File: config.mk
export PLATFORM = ihp-sg13g2
export DESIGN_NAME = neureka_weight_buffer
export DESIGN_NICKNAME = d
export VERILOG_FILES = /design/src/rtl/neureka_weight_buffer.sv
export SDC_FILE = /design/constraint.sdc
export NUM_CORES = 1
export LEC_CHECK = 0
export BUFFER_PORTS_ARGS = -buffer_cell sg13g2_buf_2
export CAP_MARGIN = 25
export CORE_AREA = 20 20 333 647
export CTS_CLUSTER_SIZE = 6
export DETAILED_ROUTE_END_ITERATION = 7
export DIE_AREA = 0 0 353 667
export GPL_TIMING_DRIVEN = 0
export PLACE_DENSITY_LB_ADDON = 0.25
export SETUP_SLACK_MARGIN = 0.4
export SLEW_MARGIN = 25
export SYNTH_ARGS = -nofsm -noshare
export SYNTH_HDL_FRONTEND = slang
export SYNTH_SLANG_ARGS = --single-unit
File: constraint.sdc
create_clock -name clk_i -period 1.9 [get_ports clk_i]
set_clock_uncertainty 0.05 [all_clocks]
set_input_delay 0.38 -clock clk_i [delete_from_list [all_inputs] [get_ports clk_i]]
set_output_delay 0.38 -clock clk_i [all_outputs]
set_load 0.02 [all_outputs]
File: src/rtl/neureka_weight_buffer.sv
// Weight stream buffer: tile-counted FIFO between the streamer and the engine.
// Optional NEUREKA_WEIGHT_BUFFER_LAST_EN adds a per-entry weight_o_last flag.
`ifndef NEUREKA_MEM_BANDWIDTH_EXT
`define NEUREKA_MEM_BANDWIDTH_EXT 288
`endif

module neureka_weight_buffer #(
   parameter int unsigned BW    = `NEUREKA_MEM_BANDWIDTH_EXT,
   parameter int unsigned DEPTH = 4,
   parameter int unsigned CNT_W = 16
) (
   input  logic                     clk_i,
   input  logic                     rst_i,
   input  logic                     clear_i,
   input  logic                     start_i,
   input  logic [CNT_W-1:0]         nb_beats_i,
   input  logic                     weight_i_valid,
   output logic                     weight_i_ready,
   input  logic [BW-1:0]            weight_i_data,
   input  logic [BW/8-1:0]          weight_i_strb,
   output logic                     weight_o_valid,
   input  logic                     weight_o_ready,
   output logic [BW-1:0]            weight_o_data,
   output logic [BW/8-1:0]          weight_o_strb,
`ifdef NEUREKA_WEIGHT_BUFFER_LAST_EN
   output logic                     weight_o_last,
`endif
   output logic                     busy_o,
   output logic                     done_o,
   output logic [$clog2(DEPTH):0]   occupancy_o
);

   localparam int unsigned PTR_W = $clog2(DEPTH);
   localparam int unsigned OCC_W = PTR_W + 1;

   typedef enum logic [1:0] {StIdle, StStream, StDrain, StDone} state_e;

   state_e             state_q, state_d;
   logic [CNT_W-1:0]   remaining_q, remaining_d;
   logic [PTR_W-1:0]   wptr_q, rptr_q;
   logic [OCC_W-1:0]   occ_q, occ_d;
   logic               full_q;
   logic               push, pop;

   logic [BW-1:0]      data_mem [DEPTH];
   logic [BW/8-1:0]    strb_mem [DEPTH];
`ifdef NEUREKA_WEIGHT_BUFFER_LAST_EN
   logic               last_mem [DEPTH];
`endif

   // Ready comes from the registered full flag so a pop never opens a slot combinationally.
   assign weight_i_ready = (state_q == StStream) && !full_q;
   assign weight_o_valid = (occ_q != '0);
   assign push           = weight_i_valid && weight_i_ready;
   assign pop            = weight_o_valid && weight_o_ready;
   assign weight_o_data  = data_mem[rptr_q];
   assign weight_o_strb  = strb_mem[rptr_q];
`ifdef NEUREKA_WEIGHT_BUFFER_LAST_EN
   assign weight_o_last  = last_mem[rptr_q];
`endif
   assign busy_o         = (state_q != StIdle);
   assign occupancy_o    = occ_q;

   always_comb begin
      occ_d = occ_q;
      unique case ({push, pop})
         2'b10:   occ_d = occ_q + OCC_W'(1);
         2'b01:   occ_d = occ_q - OCC_W'(1);
         default: occ_d = occ_q;
      endcase
   end

   always_comb begin
      state_d     = state_q;
      remaining_d = remaining_q;
      done_o      = 1'b0;
      unique case (state_q)
         StIdle: begin
            if (start_i) begin
               if (nb_beats_i != '0) begin
                  remaining_d = nb_beats_i;
                  state_d     = StStream;
               end else begin
                  state_d = StDone;
               end
            end
         end
         StStream: begin
            if (push) begin
               remaining_d = remaining_q - CNT_W'(1);
               if (remaining_q == CNT_W'(1)) state_d = StDrain;
            end
         end
         StDrain: begin
            if ((occ_q == '0) || ((occ_q == OCC_W'(1)) && pop)) state_d = StDone;
         end
         StDone: begin
            done_o  = 1'b1;
            state_d = StIdle;
         end
         default: state_d = StIdle;
      endcase
   end

   always_ff @(posedge clk_i) begin
      if (rst_i || clear_i) begin
         state_q     <= StIdle;
         remaining_q <= '0;
         wptr_q      <= '0;
         rptr_q      <= '0;
         occ_q       <= '0;
         full_q      <= 1'b0;
      end else begin
         state_q     <= state_d;
         remaining_q <= remaining_d;
         occ_q       <= occ_d;
         full_q      <= (occ_d == OCC_W'(DEPTH));
         if (push) wptr_q <= wptr_q + PTR_W'(1);
         if (pop)  rptr_q <= rptr_q + PTR_W'(1);
      end
   end

   // Storage is deliberately left out of reset; the pointers alone define validity.
   always_ff @(posedge clk_i) begin
      if (push) begin
         data_mem[wptr_q] <= weight_i_data;
         strb_mem[wptr_q] <= weight_i_strb;
`ifdef NEUREKA_WEIGHT_BUFFER_LAST_EN
         last_mem[wptr_q] <= (remaining_q == CNT_W'(1));
`endif
      end
   end

endmodule
# Word level (Yosys, flattened, before mapping)
# Memory sizes are Yosys's and may differ from the RTL's. A register that Yosys moved wholly into a read port is not among the register bits.
# Cells that the tools add are included.
totals:
  out_inout_bits: 331
  reg_bits: 26
  ram_bits: 1296
  mem_count: 2
memory_table:
  columns: ["name", "depth", "width", "read_ports", "rd_ports_with_merged_regs", "wr", "line_no", "rtl"]
  rows:
  - ["data_mem", 4, 288, 1, 1, 1, "45", "logic [BW-1:0] data_mem [DEPTH];"]
  - ["strb_mem", 4, 36, 1, 1, 1, "46", "logic [BW/8-1:0] strb_mem [DEPTH];"]
op_classes:
  eq_ne: 13
  add_sub_neg: 5
  reduce_logical: 15
  mux: 18
ops:
  columns: ["op", "n"]
  rows:
  - ["2-to-1 mux 16 bit", 3]
  - ["one-hot mux 16 bit (2 select lines)", 1]
  - ["2-to-1 mux 2 bit", 9]
  - ["== test 16 x 1 -> 1 bit (second input constant)", 1]
  - ["nonzero test 16 bit", 1]
  - ["subtractor 16 x 1 -> 16 bit (second input constant)", 1]
  - ["!= test 2 bit (second input constant)", 4]
  - ["one-hot mux 2 bit (4 select lines)", 1]
  - ["AND reduction 4 bit", 2]
  - ["== test 2 bit (second input constant)", 3]
  - ["one-hot mux 3 bit (2 select lines)", 1]
  - ["adder 2 x 1 -> 2 bit (second input constant)", 2]
  - ["== test 2 x 1 -> 1 bit (second input constant)", 2]
  - ["logical AND 1 bit", 4]
  - ["nonzero test 2 bit", 2]
  - ["adder 3 x 1 -> 3 bit (second input constant)", 1]
  - ["== test 3 x 1 -> 1 bit (second input constant)", 1]
  - ["== test 3 bit (second input constant)", 1]
  - ["logical NOT 3 bit", 1]
  - ["2-to-1 mux 1 bit", 3]
  - ["nonzero test 3 bit", 1]
  - ["subtractor 3 x 1 -> 3 bit (second input constant)", 1]
  - ["logical NOT 2 bit", 1]
  - ["logical OR 1 bit", 2]
  - ["2 further kinds", 2]

# Logic depth before layout (Yosys ltp)
logic_depth:
  ltp_word: 6
  ltp_mapped: 11
  ltp_nobuf: 5

# Worst setup path before layout
# OpenSTA, ideal clock, no wires.
synth_timing:
  path_type: "register to output"
  from: "reg (tool-made name)"
  to: "out weight_o_data[272]"
  stages_incl_launch_ff: 5
  required_time_ns: 1.470
  t_arrival_ns: 1.046
  n_path_buf: 3
  setup_slack_ns: 0.424
  path_cell_list: "dfrbpq_1 buf_1 buf_1 buf_2 mux4_1"
synth_rtl:
  columns: ["item", "line_no", "rtl"]
  rows:
  - ["end: declaration", "23", "output logic [BW-1:0] weight_o_data,"]

==> reports/metrics.cfg <==
[grt]
grt_pass1_wl_mm=331.5
antenna_found_initial=2
grt_pass1_vias=39510
grt_max_degree=17
track_usage_pct=12.37
grt_overflow=0

[placement]
placedCellCount=5602
io_buffers=675
hpwl_mm=174.9
gp_congestion=0.5928

[finish]
nets=6486
syn_to_final_growth_pct=37.47
utilization_pct=75.13
fin_cells=6142
diodes=0
fillers=6684
drive_above_1_share_pct=22.04

[sta]
min_period_ps=1932
finalWorstSetupSlack_ps=-31.90
finalSetupViolCount=6
max-slew-margin-rel_pct=86.42
fmax_ghz=0.5176
worst_slew_pin_slew_ps=340.5
grt_setup_unrepaired=yes
timing.final.crit_share_pct=101.7
finalSetupTns_ps=-94.12
timing.final.hold_violations=0
holdWs_ps=115.6
drv_slew=0
drv_fanout=1

[critical_path]
worstPathMaxFanout=8
crit_path_top_delay_cell=mux4_1
cp_top_family=buffers and inverters
path_common_cell=buf_8
end_kind=output pin
r2r_cells=10
start_kind=flip-flop
required_ps=1470
crit_type=flip-flop to output pin
path_cells=buf_8 > buf_8 > buf_16 > buf_8 > buf_16 > buf_16 > mux4_1 > buf_8
path_buf_inv=7
max_stage_delay_ps=290
worstPathArrival_ps=1500
worstReg2RegStart=full_q$_SDFF_PP0_
rrSetupSlack_ps=150
r2r-end=data_mem[0][252]$_DFFE_PP_

[status]
status=finished, violations left
violations=max-fanout violations, negative setup slack

[route]
drt_pre_antenna_iters=5
drtAntennaViolNets=0
drc=0
routed_wl_mm=234.3
vias_per_cell=5.913
route.vias.total=36320
drt-initial-drc-count=1718
wl_per_cell_um=38.15

[floorplanning]
tapcell.inserted=0
num_rows=165
core_um2=194900
die-area_um2=235500
initial_utilization_pct=54.65
die_x_um=353
die_h_um=667
io_pins=677

[yosys]
ys_seq_area_share_pct=60.89
synth_top_cell_area_share_pct=60.89
synth_cells=3395
yosys.cell_count.top_type=dfrbpq_1
ys.flop_type=dfrbpq_1
ys.warnings.count=1
synth.area.top_cells=dfrbpq_1 (61%), mux2_1 (22%), mux4_1 (12%), buf_8 (1.5%), buf_4 (1.1%)
netlist_area_um2=106500
ys_ff_latch=1324
syn_area_per_cell_um2=31.37
synth.distinct_cells=36
yosysTopAreaCell=dfrbpq_1
ys_top_cells_by_count=dfrbpq_1 (1324), mux2_1 (1299), mux4_1 (324), buf_4 (81), buf_8 (66)

[clocking]
clkSlewWorstSetupHoldPaths_ps=20
cts_buffers=270
clock-sinks=1324
cts.path.max_buffers=4
root_buffer=buf_16
h-tree-depth=5
clk_latency_ps=430
cts_tree=done

[min_path]
worstHoldEndpoint=data_mem[3][287]$_DFFE_PP_
holdCritStartpoint=weight_i_data[287]
whs_path_depth=2
hp-class=input pin to flip-flop

[pwr]
ir_drop_mv=6.854
power_density_nw_per_um2=544.3
p_leak_nw=4583
total_power_mw=79.71

[flow_run]
drv_cap=0

==> metrics by stage <==
step	area, µm²	setup WS (ps)
after CTS	142700	-139.8
after floorplan	116100	423.5
final	146400	-31.90
after global routing	146400	-188.0
after detailed placement	123800	-616.7
after global placement	122200	-308.3
==> sequential cells by signal, indices dropped and copies added, names as in the netlist, named ones only <==
name / flops
remaining_q: 16
strb_mem: 144
rptr_q: 2
data_mem: 1152
full_q: 1
wptr_q: 2
state_q: 2
occupancy_o: 3
==> cell type report <==
cell class / instances / area (µm²) / share of cell area, %
buffer: 263 / 5969 / 4.077
clock buffer: 273 / 12380 / 8.457
clock inverter: 1 / 7.258 / 0.004956
inverter: 15 / 81.65 / 0.05576
multi-input combinational: 1792 / 37630 / 25.70
sequential: 1324 / 64860 / 44.30
tie: 1324 / 9609 / 6.562
timing repair buffer: 1150 / 15880 / 10.85
==> where the power goes <==
group / internal [mW] / switching, mW
Combinational: 4.38 / 3.52
Sequential: 40.8 / 0.873
Clock: 20.8 / 9.30
==> cells in the final DEF (no fill, tap or decap), drive strengths merged <==
cell type / count
nand3b: 2
nor2b: 6
dfrbpq: 1324
xor2: 2
a21oi: 28
mux4: 324
dlygate4sd3: 182
nor3: 7
a221oi: 6
o21ai: 24
inv: 16
mux2: 1299
a21o: 7
nand4: 2
xnor2: 4
buf: 1504
a22oi: 4
nor2: 20
and2: 7
nor4: 15
nand2b: 9
nand3: 6
nand2: 12
and3: 3
tiehi: 1324
or2: 2
or3: 2
or4: 1
==> routing by layer <==
metal   share of wire (%)  routed length [µm]  global-route usage (%)
Metal2                 56              132400                   31.81
Metal5              0.015                  34                       0
Metal4                1.9                4479                  0.1996
Metal3                 42               97430                   18.80
==> cells by family after synthesis <==
group                  count (synthesis)  synth area share, %
AND/OR/NAND/NOR                       94               0.8449
AO/OA/AOI/OAI                         69               0.6540
multiplexers                        1623                33.72
buffers and inverters                278                3.804
flip-flops                          1324                60.89
other                                  1             0.006814
XOR/XNOR                               6              0.08176
==> how the worst max path moves through the flow <==
stage / start / end / cells past startpoint
after floorplan: flip-flop / weight_o_data[272] / 4
after global placement: flip-flop / weight_o_data[225] / 6
after detailed placement: weight_i_valid / data_mem[1][285]$_DFFE_PP_ / 13
after CTS: flip-flop / weight_o_data[202] / 7
after global routing: flip-flop / weight_o_data[157] / 8
final: flip-flop / weight_o_data[155] / 8
==> timing repair <==
item / CTS / global route
pin swaps: 1 / 4
endpoints found under the hold margin: 658 / 1
gates cloned: 0 / 0
setup buffers: 18 / 66
setup endpoints to repair: 1441 / 1496
hold buffers: 181 / 1
resized for setup: 448 / 287
(Power assumes the default switching activity.)
